$ cat src/rtl/cart_rd_if.sv
// Cartridge ROM read sequencer: one request produces a SETUP/STROBE/HOLD bus cycle on the cart bus.
// Optional double-read verification with retries is enabled by defining CART_RD_VERIFY_EN.
module cart_rd_if #(
    parameter int unsigned SETUP_CYC  = 2,
    parameter int unsigned STROBE_CYC = 4,
    parameter int unsigned HOLD_CYC   = 1
) (
    input  logic        clk_8m,
    input  logic        rst_n,
    input  logic [15:0] rom_addr,
    input  logic        rom_rd,
    output logic [7:0]  rom_data,
    output logic        rom_bsy,
    output logic        rom_err,
    output logic [15:0] cart_a,
    input  logic [7:0]  cart_d_in,
    output logic        cart_cs_n,
    output logic        cart_rd_n
);

    typedef enum logic [1:0] {
        StIdle,
        StSetup,
        StStrobe,
        StHold
    } state_e;

    localparam logic [3:0] SetupLast  = 4'(SETUP_CYC - 1);
    localparam logic [3:0] StrobeLast = 4'(STROBE_CYC - 1);
    localparam logic [3:0] HoldLast   = 4'(HOLD_CYC - 1);

    state_e      state_q, state_d;
    logic [3:0]  cnt_q, cnt_d;
    logic [15:0] cart_a_q, cart_a_d;
    logic [7:0]  rom_data_q, rom_data_d;
    logic        cs_n_q, cs_n_d;
    logic        rd_n_q, rd_n_d;

`ifdef CART_RD_VERIFY_EN
    logic       pass_q, pass_d;         // 0: first read of a pair, 1: second read
    logic [7:0] first_q, first_d;
    logic [1:0] retry_q, retry_d;
    logic       fin_q, fin_d;           // pair finished, return to idle after HOLD
    logic       err_pend_q, err_pend_d;
    logic       err_q, err_d;
`endif

    always_comb begin
        state_d    = state_q;
        cnt_d      = cnt_q;
        cart_a_d   = cart_a_q;
        rom_data_d = rom_data_q;
`ifdef CART_RD_VERIFY_EN
        pass_d     = pass_q;
        first_d    = first_q;
        retry_d    = retry_q;
        fin_d      = fin_q;
        err_pend_d = err_pend_q;
        err_d      = 1'b0;
`endif
        unique case (state_q)
            StIdle: begin
                if (rom_rd) begin
                    state_d  = StSetup;
                    cnt_d    = 4'd0;
                    cart_a_d = rom_addr;
`ifdef CART_RD_VERIFY_EN
                    pass_d   = 1'b0;
`endif
                end
            end
            StSetup: begin
                if (cnt_q == SetupLast) begin
                    state_d = StStrobe;
                    cnt_d   = 4'd0;
                end else begin
                    cnt_d = cnt_q + 4'd1;
                end
            end
            StStrobe: begin
                if (cnt_q == StrobeLast) begin
                    state_d = StHold;
                    cnt_d   = 4'd0;
`ifdef CART_RD_VERIFY_EN
                    if (!pass_q) begin
                        first_d = cart_d_in;
                    end else if ((cart_d_in == first_q) || (retry_q == 2'd2)) begin
                        // Third mismatching pair still delivers the last byte, flagged as error
                        rom_data_d = cart_d_in;
                        fin_d      = 1'b1;
                        err_pend_d = (cart_d_in != first_q);
                    end else begin
                        fin_d      = 1'b0;
                        err_pend_d = 1'b0;
                    end
`else
                    rom_data_d = cart_d_in;
`endif
                end else begin
                    cnt_d = cnt_q + 4'd1;
                end
            end
            StHold: begin
                if (cnt_q == HoldLast) begin
                    cnt_d = 4'd0;
`ifdef CART_RD_VERIFY_EN
                    if (!pass_q) begin
                        state_d = StSetup;
                        pass_d  = 1'b1;
                    end else if (fin_q) begin
                        state_d    = StIdle;
                        pass_d     = 1'b0;
                        retry_d    = 2'd0;
                        fin_d      = 1'b0;
                        err_pend_d = 1'b0;
                        err_d      = err_pend_q;
                    end else begin
                        state_d = StSetup;
                        pass_d  = 1'b0;
                        retry_d = retry_q + 2'd1;
                    end
`else
                    state_d = StIdle;
`endif
                end else begin
                    cnt_d = cnt_q + 4'd1;
                end
            end
            default: state_d = StIdle;
        endcase

        // Strobes are registered from next state so the cart bus never sees decode glitches
        cs_n_d = !((state_d == StSetup) || (state_d == StStrobe));
        rd_n_d = (state_d != StStrobe);
    end

    always_ff @(posedge clk_8m or negedge rst_n) begin
        if (!rst_n) begin
            state_q    <= StIdle;
            cnt_q      <= 4'd0;
            cart_a_q   <= 16'h0000;
            rom_data_q <= 8'h00;
            cs_n_q     <= 1'b1;
            rd_n_q     <= 1'b1;
`ifdef CART_RD_VERIFY_EN
            pass_q     <= 1'b0;
            first_q    <= 8'h00;
            retry_q    <= 2'd0;
            fin_q      <= 1'b0;
            err_pend_q <= 1'b0;
            err_q      <= 1'b0;
`endif
        end else begin
            state_q    <= state_d;
            cnt_q      <= cnt_d;
            cart_a_q   <= cart_a_d;
            rom_data_q <= rom_data_d;
            cs_n_q     <= cs_n_d;
            rd_n_q     <= rd_n_d;
`ifdef CART_RD_VERIFY_EN
            pass_q     <= pass_d;
            first_q    <= first_d;
            retry_q    <= retry_d;
            fin_q      <= fin_d;
            err_pend_q <= err_pend_d;
            err_q      <= err_d;
`endif
        end
    end

    assign rom_bsy   = (state_q != StIdle) || rom_rd;
    assign rom_data  = rom_data_q;
    assign cart_a    = cart_a_q;
    assign cart_cs_n = cs_n_q;
    assign cart_rd_n = rd_n_q;
`ifdef CART_RD_VERIFY_EN
    assign rom_err   = err_q;
`else
    assign rom_err   = 1'b0;
`endif

endmodule

$ cat config.mk
export PLATFORM = asap7
export DESIGN_NAME = cart_rd_if
export DESIGN_NICKNAME = d
export VERILOG_FILES = /design/src/rtl/cart_rd_if.sv
export SDC_FILE = /design/constraint.sdc
export NUM_CORES = 1
export LEC_CHECK = 0
export BUFFER_PORTS_ARGS = -buffer_cell BUFx4_ASAP7_75t_R
export CAP_MARGIN = 20
export CORE_ASPECT_RATIO = 2
export CORE_MARGIN = 1
export CORE_UTILIZATION = 35
export CORNER = TC
export DETAILED_ROUTE_END_ITERATION = 16
export HOLD_SLACK_MARGIN = 15.0
export PLACE_DENSITY_LB_ADDON = 0.2
export SLEW_MARGIN = 20
export SYNTH_ARGS = -nofsm -noshare
export SYNTH_HDL_FRONTEND = slang
export SYNTH_SLANG_ARGS = --single-unit
$ cat constraint.sdc
# times in ps, capacitances in fF
create_clock -name clk_8m -period 270 [get_ports clk_8m]
set_clock_uncertainty 5 [all_clocks]
set_input_delay 27 -clock clk_8m [delete_from_list [all_inputs] [get_ports clk_8m]]
set_output_delay 27 -clock clk_8m [all_outputs]
set_load 1 [all_outputs]
==> summary.md, run 1 <==
| Metric | Value |
|---|---|
| Run status | `finished, final reports clean` |
| Part of the cycle the worst path needs | `0.953` |
| Final Hold Fails | `0` |
| Vias per cell | `4.86` |
| Detailed Route WL | `484 um` |
| Initial Util | `0.361` |
| Clock Latency Late Sink | `54 ps` |
| # placed instances | `327` |
| CTS clk-pin slew, worst paths | `19 ps` |
| R2R Setup Slk | `28 ps` |
| Worst endpoint data arrival time | `225 ps` |
| Placeable Area | `61.6 sq um` |
| Hold slack | `21.8 ps` |
| Vias in the first global route | `1,831` |
| Total power | `0.787 mW` |
| Fin. max-slew vios | `0` |
| Wire per inst | `1.29 um` |
| Pint | `0.537 mW` |
| Leading cell type in the layout, fill and taps excluded | `BUFx4` |
| Filler cell count | `354` |
| Cell count after synthesis | `160` |
| Worst r2r src | `cnt_q[1]` |
| Io pins | `55` |
| Clock Tree Root | `BUFx4` |
| Sw Ratio | `0.317` |
| Flop pwr share | `0.329` |
| Reg2Reg Depth | `4` |
| RePlAce Congestion | `0.485` |
| Largest net degree at the start of global routing | `33` |
| Pwr per Cell Area | `22,300 mW/mm^2` |
| Layout area overhead | `58.3%` |
| Sw power | `0.250 mW` |
| Unrepaired setup endpoints after global routing | `no` |
| Fin crit period | `257 ps` |
| Leak Pwr | `25.9 nW` |
| Die Width | `7.64 um` |
| Num Clock Sinks | `32` |
| Area after DPL | `31.5 sq um` |
| Total grt overflow | `0` |
| Port-buffer cells | `53` |
| Sequential-to-total area share from yosys stat | `0.545` |
| WHS Path Cells | `4` |
| Setup ws final | `12.6 ps` |
| Relative slew slack | `0.542` |
| Max capacitance violation total | `0` |
| Ant. Diodes | `0` |
| Reg-to-reg endpoint | `rom_data[0]` |
| Clock power share | `0.123` |
| Fin Setup TNS | `0 ps` |
| Antenna-violating nets left | `0` |
| Critical-path cell list | `BUFx3 -> NAND2x2 -> NOR2x1 -> INVx1 -> BUFx4` |
| Crit. End Element | `output port` |
| Vias after detailed routing | `1,816` |
| Share of layout cells above drive strength 1 | `0.527` |
| Fin util | `0.572` |
| Pre-antenna DRT Iters | `3` |
| Setup violations, final | `0` |
| Global-route wire length before repair | `818 um` |
| Netlist cell types | `25` |
| Startpoint class of the critical path | `flop` |
| Htree depth | `2` |
| Slowest Stage Delay on Critical Path | `66 ps` |
| Synth warn | `1` |
| Logic pwr share | `0.548` |
| Final Net Count | `318` |
| Finished Layout Cells | `374` |
| CTS tree | `built` |
| Max Clock Freq | `3.89 GHz` |
| Worst min path class | `primary input to flop` |
| Synth Register Bits | `32` |
| GRT Util Overall | `0.0629` |
| Post-Syn Area | `22.2 sq um` |
| Critical path class | `flop to output port` |
| # DRC | `0` |
| CTS buffer count | `5` |
| CP max FO | `5` |
| Initial drt markers | `36` |
| Die Span Y | `13.3 um` |
| Min-delay src | `rom_rd` |
| Final instance area | `35.2 sq um` |
| Maximum clock path buffer count | `2` |
| Die ar. | `101 sq um` |
| Most frequent cells in the layout | `58 x BUFx4, 39 x BUFx2, 33 x INVx1, 32 x DFFASRHQNx1, 32 x TIEHIx1` |
| Syn Area/Cell | `0.139 sq um` |
| WHS Endpoint | `cart_cs_n` |
| Max IR drop VDD | `10,200 uV` |
| Worst-path cell with the longest stage delay | `DFFASRHQNx1` |
| Data required time at the worst endpoint | `238 ps` |
| FP Rows | `41` |
| Slew at the pin with the worst max-slew slack | `147 ps` |
| DPL Wire Length | `359 um` |
| DP Worst Slack | `31.3 ps` |
[Yosys cell counts, drive strengths merged]
library cell  number  share of area
AND2              23          0.090
AND3               2         0.0079
AND4               1         0.0046
AND5               1         0.0052
AO21              30           0.12
AO32               1         0.0052
AOI21              1         0.0052
BUF                7          0.029
DFFASRHQN         32           0.55
INV               35          0.071
NAND2              3          0.012
NOR2               3          0.012
OA21               4          0.018
OA211              4          0.021
OAI21              1         0.0052
OR2                4          0.016
OR3                3          0.012
OR4                3          0.014
TIEHI              1         0.0020
TIELO              1         0.0020
[power by group through the flow]
stage	clock, mW	combinational (mW)	sequential, mW
CTS	0.0999	0.431	0.259
finish	0.0969	0.431	0.259
global placement	0	0.414	0.263
global route	0.103	0.453	0.263
floorplan	0	0.274	0.261
detailed placement	0	0.415	0.264
[state kept, by name, summed over array words and instances, names as in the netlist]
name,cells
cart_a,16
cart_rd_n,1
state_q,2
cart_cs_n,1
cnt_q,4
rom_data,8
[timing repair]
item / 4_1_cts / 5_1_grt
pin swaps: 0 / 1
endpoints found under the setup margin: 1 / 1
hold endpoints to repair: 57 / 0
setup buffers: 1 / 1
resized for setup: 0 / 1
hold buffers: 37 / 0
[layout make-up]
cell class              instances  area [sq um]  share of cell area
flip-flops and latches         32          12.1               0.344
repair buffers                100          8.98               0.255
multi-input cells              84          7.87               0.224
well taps                      82          2.39              0.0679
inverters                      35          1.57              0.0447
tie cells                      33          1.44              0.0410
clock buffers                   8         0.831              0.0236
[critical path, delay by kind of cell (launching register included)]
kind,cells,cell delay (ps)
buffers and inverters,3,67
DFF,1,66
and+or+nand+nor,2,38
[cells by family after synthesis]
group / share of synthesized area
simple gates: 0.173
buf+inv: 0.0996
compound gates: 0.178
flops: 0.545
other cells: 0.00393
[worst max-delay path by stage]
stage | slack [ps] | end | from | cells past startpoint
2_1_floorplan | 36 | rom_data[0] | cnt_q[0] | 5
3_3_place_gp | 36 | rom_data[6] | cnt_q[0] | 4
3_5_place_dp | 31 | rom_data[7] | cnt_q[1] | 4
4_1_cts | 4 | rom_bsy | state_q[0] | 5
5_1_grt | 4 | rom_bsy | state_q[0] | 5
6_report | 13 | rom_bsy | state_q[0] | 5
[metal layers]
metal  up-vias  routed length [um]  track usage  part of all wire
M1         727                   -            -                 -
M2         961                 147        0.107              0.30
M3          92                 268        0.140              0.55
M4          36                  36       0.0240             0.074
M5           0                  31       0.0339             0.064
M6           0                   0            0                 0
M7           -                   0            0                 0
Note: power is estimated with default switching activity, not from simulation.
==> run 2, diff against run 1 <==
- CORE_UTILIZATION: 35 -> 51
- REMOVE_ABC_BUFFERS: not set -> 1
==> run 2 against run 1 <==
  * Via count is 4.8% higher
  * Critical path depth is 1 higher
  * Sequential power hardly changed
  * Highest routed layer unchanged
  * Register-to-register slack lost 17 ps
  * Non-clock buffer count increased by 2
  * Largest power group unchanged
  * Utilization grew 25 points
  * Flip-flop and latch count is the same
==> summary.md, run 2 (synthesis results as in run 1) <==
| Metric | Value |
|---|---|
| Total grt overflow | `0 (unchanged)` |
| Unrepaired setup endpoints after global routing | `no (unchanged)` |
| Die Width | `6.67 um (was 7.64 um)` |
| Final instance area | `34.9 sq um (was 35.2 sq um)` |
| Wire per inst | `1.40 um (was 1.29 um)` |
| Port-buffer cells | `53 (unchanged)` |
| Relative slew slack | `0.554 (was 0.542)` |
| Total power | `0.787 mW (about the same)` |
| Global-route wire length before repair | `829 um (was 818 um)` |
| Max Clock Freq | `3.85 GHz (was 3.89 GHz)` |
| Leading cell type in the layout, fill and taps excluded | `BUFx4 (unchanged)` |
| CTS tree | `built (unchanged)` |
| Num Clock Sinks | `32 (unchanged)` |
| Clock Tree Root | `BUFx2 (was BUFx4)` |
| Fin crit period | `260 ps (was 257 ps)` |
| Fin util | `0.818 (was 0.572)` |
| Clock power share | `0.110 (was 0.123)` |
| CP max FO | `10 (was 5)` |
| M2 Wirelength | `145 um (was 147 um)` |
| Layout area overhead | `56.8% (was 58.3%)` |
| Crit. End Element | `flop (was output port)` |
| Max FFs per register | `16 (unchanged)` |
| WHS Path Cells | `4 (unchanged)` |
| Data required time at the worst endpoint | `300 ps (was 238 ps)` |
| # DRC | `0 (unchanged)` |
| Vias after detailed routing | `1,904 (was 1,816)` |
| Routed wl M3 | `277 um (was 268 um)` |
| Part of the cycle the worst path needs | `0.962 (was 0.953)` |
| Slew at the pin with the worst max-slew slack | `143 ps (was 147 ps)` |
| Initial drt markers | `37 (was 36)` |
| Die Span Y | `11.3 um (was 13.3 um)` |
| Leak Pwr | `25.9 nW (about the same)` |
| Fin. max-slew vios | `0 (unchanged)` |
| Initial Util | `0.522 (was 0.361)` |
| Most frequent cells in the layout | `53 x BUFx4, 43 x BUFx2, 33 x INVx1, 32 x DFFASRHQNx1, 32 x TIEHIx1 (was 58 x BUFx4, 39 x BUFx2, 33 x INVx1, 32 x DFFASRHQNx1, 32 x TIEHIx1)` |
| GRT Util Overall | `0.0868 (was 0.0629)` |
| Sw power | `0.259 mW (was 0.250 mW)` |
| Die ar. | `75.6 sq um (was 101 sq um)` |
| Final Hold Fails | `0 (unchanged)` |
| Share of layout cells above drive strength 1 | `0.531 (was 0.527)` |
| Worst min path class | `primary input to flop (unchanged)` |
| Pint | `0.528 mW (was 0.537 mW)` |
| Maximum clock path buffer count | `2 (unchanged)` |
| Run status | `finished, final reports clean (unchanged)` |
| CTS buffer count | `5 (unchanged)` |
| Detailed Route WL | `505 um (was 484 um)` |
| Startpoint class of the critical path | `flop (unchanged)` |
| Vias in the first global route | `1,853 (was 1,831)` |
| DPL Wire Length | `358 um (was 359 um)` |
| Vias per cell | `5.26 (was 4.86)` |
| Ant. Diodes | `0 (unchanged)` |
| Setup ws final | `10.4 ps (was 12.6 ps)` |
| Pwr per Cell Area | `22,600 mW/mm^2 (was 22,300 mW/mm^2)` |
| Largest net degree at the start of global routing | `33 (unchanged)` |
| Logic pwr share | `0.561 (was 0.548)` |
| Flop pwr share | `0.329 (about the same)` |
| Max IR drop VDD | `7900 uV (was 10,200 uV)` |
| Area after DPL | `31.0 sq um (was 31.5 sq um)` |
| M4 wire len | `47 um (was 36 um)` |
| Max capacitance violation total | `0 (unchanged)` |
| Sw Ratio | `0.329 (was 0.317)` |
| Critical path class | `flop to flop (was flop to output port)` |
| Reg2Reg Depth | `6 (was 4)` |
| Worst endpoint data arrival time | `290 ps (was 225 ps)` |
| Io pins | `55 (unchanged)` |
| CTS clk-pin slew, worst paths | `31 ps (was 19 ps)` |
| Final Net Count | `320 (was 318)` |
| Setup violations, final | `0 (unchanged)` |
| RePlAce Congestion | `0.513 (was 0.485)` |
| Placeable Area | `42.6 sq um (was 61.6 sq um)` |
| DP Worst Slack | `30.7 ps (was 31.3 ps)` |
| Pre-antenna DRT Iters | `4 (was 3)` |
| Fin Setup TNS | `0 ps (unchanged)` |
| Antenna-violating nets left | `0 (unchanged)` |
| Htree depth | `2 (unchanged)` |
| FP Rows | `34 (was 41)` |
| Clock Latency Late Sink | `51 ps (was 54 ps)` |
## run 2: changes by cell type in the layout (fill, tap and decap cells not counted), sizes merged
cell and delta:
BUF +1, INV +1
## run 2: power groups by stage
| stage | sequential, mW | clock [mW] | combinational [mW] |
|---|---|---|---|
| after floorplan | 0.271 | 0 | 0.250 |
| after global placement | 0.263 | 0 | 0.408 |
| after detailed placement | 0.264 | 0 | 0.411 |
| after CTS | 0.259 | 0.0872 | 0.426 |
| after global routing | 0.262 | 0.0907 | 0.462 |
| final | 0.259 | 0.0869 | 0.441 |
## run 2: stage by stage
step           cells  hold slack [ps]
2_1_floorplan    184            -4.67
3_3_place_gp     312             39.8
3_5_place_dp     312             39.7
4_1_cts          357             15.3
5_1_grt          362             16.3
6_report         362             20.1
## run 2: what timing repair did
action,in CTS,in global routing
setup buffers,1,4
hold endpoints to repair,57,1
resized for setup,0,1
pin swaps,0,1
endpoints found under the setup margin,1,1
hold buffers,36,1
## run 2: final timing paths
check	end	slack, ps	startpoint
min	cart_cs_n	20	rom_rd
max in group asynchronous	cart_cs_n	162	rst_n
max reg2reg	rom_data[5]	10	state_q[0]
min reg2reg	cart_a[2]	64	cart_a[2]
max	rom_data[5]	10	state_q[0]
min in group asynchronous	cnt_q[1]	28	rst_n
## run 2: layer usage
layer / GRT usage / vias to the layer above / part of all wire
M1: - / 731 / -
M2: 0.161 / 1014 / 0.29
M3: 0.190 / 121 / 0.55
M4: 0.0282 / 38 / 0.093
M5: 0.0432 / 0 / 0.067
M6: 0 / 0 / 0
M7: 0 / - / 0
## run 2: layout make-up
type / count / area [sq um]
flip-flops and latches: 32 / 12.1
tie cells: 33 / 1.44
clock buffers: 7 / 0.642
well taps: 68 / 1.98
repair buffers: 102 / 9.16
multi-input cells: 84 / 7.87
fillers: 204 / 7.76
clock inverters: 1 / 0.0729
inverters: 35 / 1.57
## run 2: worst max-delay path, stage by stage, from the launching register on
cell and delay [ps]:
DFFASRHQNx1 65, BUFx3 21, BUFx3 17, INVx2 13, OR4x1 62, INVx3 30, AO21x2 28
==> run 3, diff against run 2 <==
- CELL_PAD_IN_SITES_DETAIL_PLACEMENT: not set -> 1
- CELL_PAD_IN_SITES_GLOBAL_PLACEMENT: not set -> 1
- CORE_UTILIZATION: 51 -> 40
==> run 3 against run 2 <==
  * Design area grew 0.71%
  * Clock power grew 2%
  * Fmax grew 0.72%
  * Critical path type is now flop to output port
  * First-iteration DRC count is the same
  * Worst hold slack lost 1.6 ps
==> summary.md, run 3 (synthesis results as in run 1) <==
| Metric | Value |
|---|---|
| Run status | `finished, final reports clean (unchanged)` |
| Setup violations, final | `0 (unchanged)` |
| Max capacitance violation total | `0 (unchanged)` |
| Initial Util | `0.414 (was 0.522)` |
| Total power | `0.792 mW (was 0.787 mW)` |
| Max IR drop VDD | `8150 uV (was 7900 uV)` |
| # DRC | `0 (unchanged)` |
| Leading cell type in the layout, fill and taps excluded | `BUFx4 (unchanged)` |
| Global Route M3 Usage | `0.184 (was 0.190)` |
| Antenna-violating nets left | `0 (unchanged)` |
| Vias in the first global route | `1,981 (was 1,853)` |
| Worst endpoint data arrival time | `226 ps (was 290 ps)` |
| Relative slew slack | `0.541 (was 0.554)` |
| Filler cell count | `449 (was 204)` |
| CTS clk-pin slew, worst paths | `32 ps (was 31 ps)` |
| Hold slack | `18.6 ps (was 20.1 ps)` |
| CP max FO | `6 (was 10)` |
| Slew at the pin with the worst max-slew slack | `147 ps (was 143 ps)` |
| Clock Latency Late Sink | `52 ps (was 51 ps)` |
| Share of layout cells above drive strength 1 | `0.531 (unchanged)` |
| Pint | `0.525 mW (was 0.528 mW)` |
| Fin. max-slew vios | `0 (unchanged)` |
| GR peak layer | `M3 (unchanged)` |
| Flop pwr share | `0.324 (was 0.329)` |
| FP Rows | `38 (was 34)` |
| Worst min path class | `primary input to flop (unchanged)` |
| Vias after detailed routing | `1,887 (was 1,904)` |
| Pre-antenna DRT Iters | `3 (was 4)` |
| Vias per cell | `5.10 (was 5.26)` |
| Total grt overflow | `0 (unchanged)` |
| Clock Tree Root | `BUFx2 (unchanged)` |
| Clock power share | `0.111 (was 0.110)` |
| Fin Setup TNS | `0 ps (unchanged)` |
| GRT Util Overall | `0.0798 (was 0.0868)` |
| Startpoint class of the critical path | `flop (unchanged)` |
| Final Net Count | `320 (unchanged)` |
| M2 GRT Util | `0.144 (was 0.161)` |
| Die ar. | `91.2 sq um (was 75.6 sq um)` |
| Num Clock Sinks | `32 (unchanged)` |
| Port-buffer cells | `53 (unchanged)` |
| Leak Pwr | `26.0 nW (was 25.9 nW)` |
| RePlAce Congestion | `0.508 (was 0.513)` |
| R2R Setup Slk | `18 ps (was 10 ps)` |
| Maximum clock path buffer count | `2 (unchanged)` |
| Max Clock Freq | `3.88 GHz (was 3.85 GHz)` |
| Largest net degree at the start of global routing | `33 (unchanged)` |
| Fin crit period | `258 ps (was 260 ps)` |
| Crit. End Element | `output port (was flop)` |
| CTS tree | `built (unchanged)` |
| Global-route wire length before repair | `926 um (was 829 um)` |
| Detailed Route WL | `571 um (was 505 um)` |
| Io pins | `55 (unchanged)` |
| Placeable Area | `53.7 sq um (was 42.6 sq um)` |
| Die Span Y | `12.5 um (was 11.3 um)` |
| Initial drt markers | `37 (unchanged)` |
| Wire per inst | `1.54 um (was 1.40 um)` |
| Htree depth | `2 (unchanged)` |
| Layout area overhead | `57.9% (was 56.8%)` |
| Fin util | `0.654 (was 0.818)` |
| Most frequent cells in the layout | `53 x BUFx4, 42 x BUFx2, 33 x INVx1, 32 x DFFASRHQNx1, 32 x TIEHIx1 (was 53 x BUFx4, 43 x BUFx2, 33 x INVx1, 32 x DFFASRHQNx1, 32 x TIEHIx1)` |
| Critical path class | `flop to output port (was flop to flop)` |
| GRT M4 Usage | `0.0217 (was 0.0282)` |
| DPL Wire Length | `386 um (was 358 um)` |
| Logic pwr share | `0.565 (was 0.561)` |
| Sw power | `0.267 mW (was 0.259 mW)` |
| Sw Ratio | `0.337 (was 0.329)` |
| Final Hold Fails | `0 (unchanged)` |
| FF+latch area | `12.1 sq um (unchanged)` |
| Max FFs per register | `16 (unchanged)` |
| Area of the multi-input gates | `7.87 sq um (unchanged)` |
| CTS buffer count | `5 (unchanged)` |
| Unrepaired setup endpoints after global routing | `no (unchanged)` |
| Pwr per Cell Area | `22,500 mW/mm^2 (was 22,600 mW/mm^2)` |
| Data required time at the worst endpoint | `238 ps (was 300 ps)` |
| Part of the cycle the worst path needs | `0.955 (was 0.962)` |
| Die Width | `7.27 um (was 6.67 um)` |
| Ant. Diodes | `0 (unchanged)` |
run 3: path summary, 6_finish.rpt:
kind                             from  cells past startpoint     endpoint
hold reg to reg             cart_a[3]                      2    cart_a[3]
setup / recovery           state_q[1]                      5      rom_bsy
max in group asynchronous       rst_n                      3    cart_rd_n
min in group asynchronous       rst_n                      3    cart_a[4]
setup reg to reg             cnt_q[2]                      4  rom_data[0]
hold / removal                 rom_rd                      4    cart_cs_n
run 3: power by group through the flow:
stage | sequential [mW] | combinational, mW | clock (mW)
finish | 0.256 | 0.447 | 0.0883
global route | 0.260 | 0.468 | 0.0938
CTS | 0.255 | 0.438 | 0.0892
detailed placement | 0.263 | 0.417 | 0
global placement | 0.262 | 0.413 | 0
floorplan | 0.271 | 0.250 | 0
run 3: worst max-delay path, cell delays in order, from the launching register on:
cell and delay [ps]:
DFFASRHQNx1 68, BUFx3 31, NAND2x2 17, NOR2x1 21
INVx1 12, BUFx4 24
run 3: cell type report:
type | instances | share of cell area
Clock buffer | 6 | 0.0162
Tap cell | 76 | 0.0631
Tie cell | 33 | 0.0411
Timing Repair Buffer | 102 | 0.261
Multi-Input combinational cell | 84 | 0.224
Sequential cell | 32 | 0.345
Inverter | 35 | 0.0448
Clock inverter | 2 | 0.00457
run 3: stage by stage:
step | instance area [sq um] | instances | worst slack (ps)
detailed placement | 31.3 | 321 | 33.9
floorplan | 23.0 | 184 | 25.5
CTS | 34.9 | 368 | 3.50
global placement | 31.3 | 321 | 35.9
global route | 35.1 | 370 | 0.793
finish | 35.1 | 370 | 12.2
run 3: layer usage:
layer | wire [um] | share of wire
M2 | 180 | 0.32
M3 | 317 | 0.56
M4 | 43 | 0.075
M5 | 29 | 0.051
M6 | 0 | 0
M7 | 0 | 0
run 3: what timing repair did:
item,4_1_cts,5_1_grt
gates cloned,0,0
pin swaps,0,1
setup buffers,2,2
endpoints found under the setup margin,1,1
hold buffers,37,0
gates resized for setup,0,1
endpoints found under the hold margin,57,0
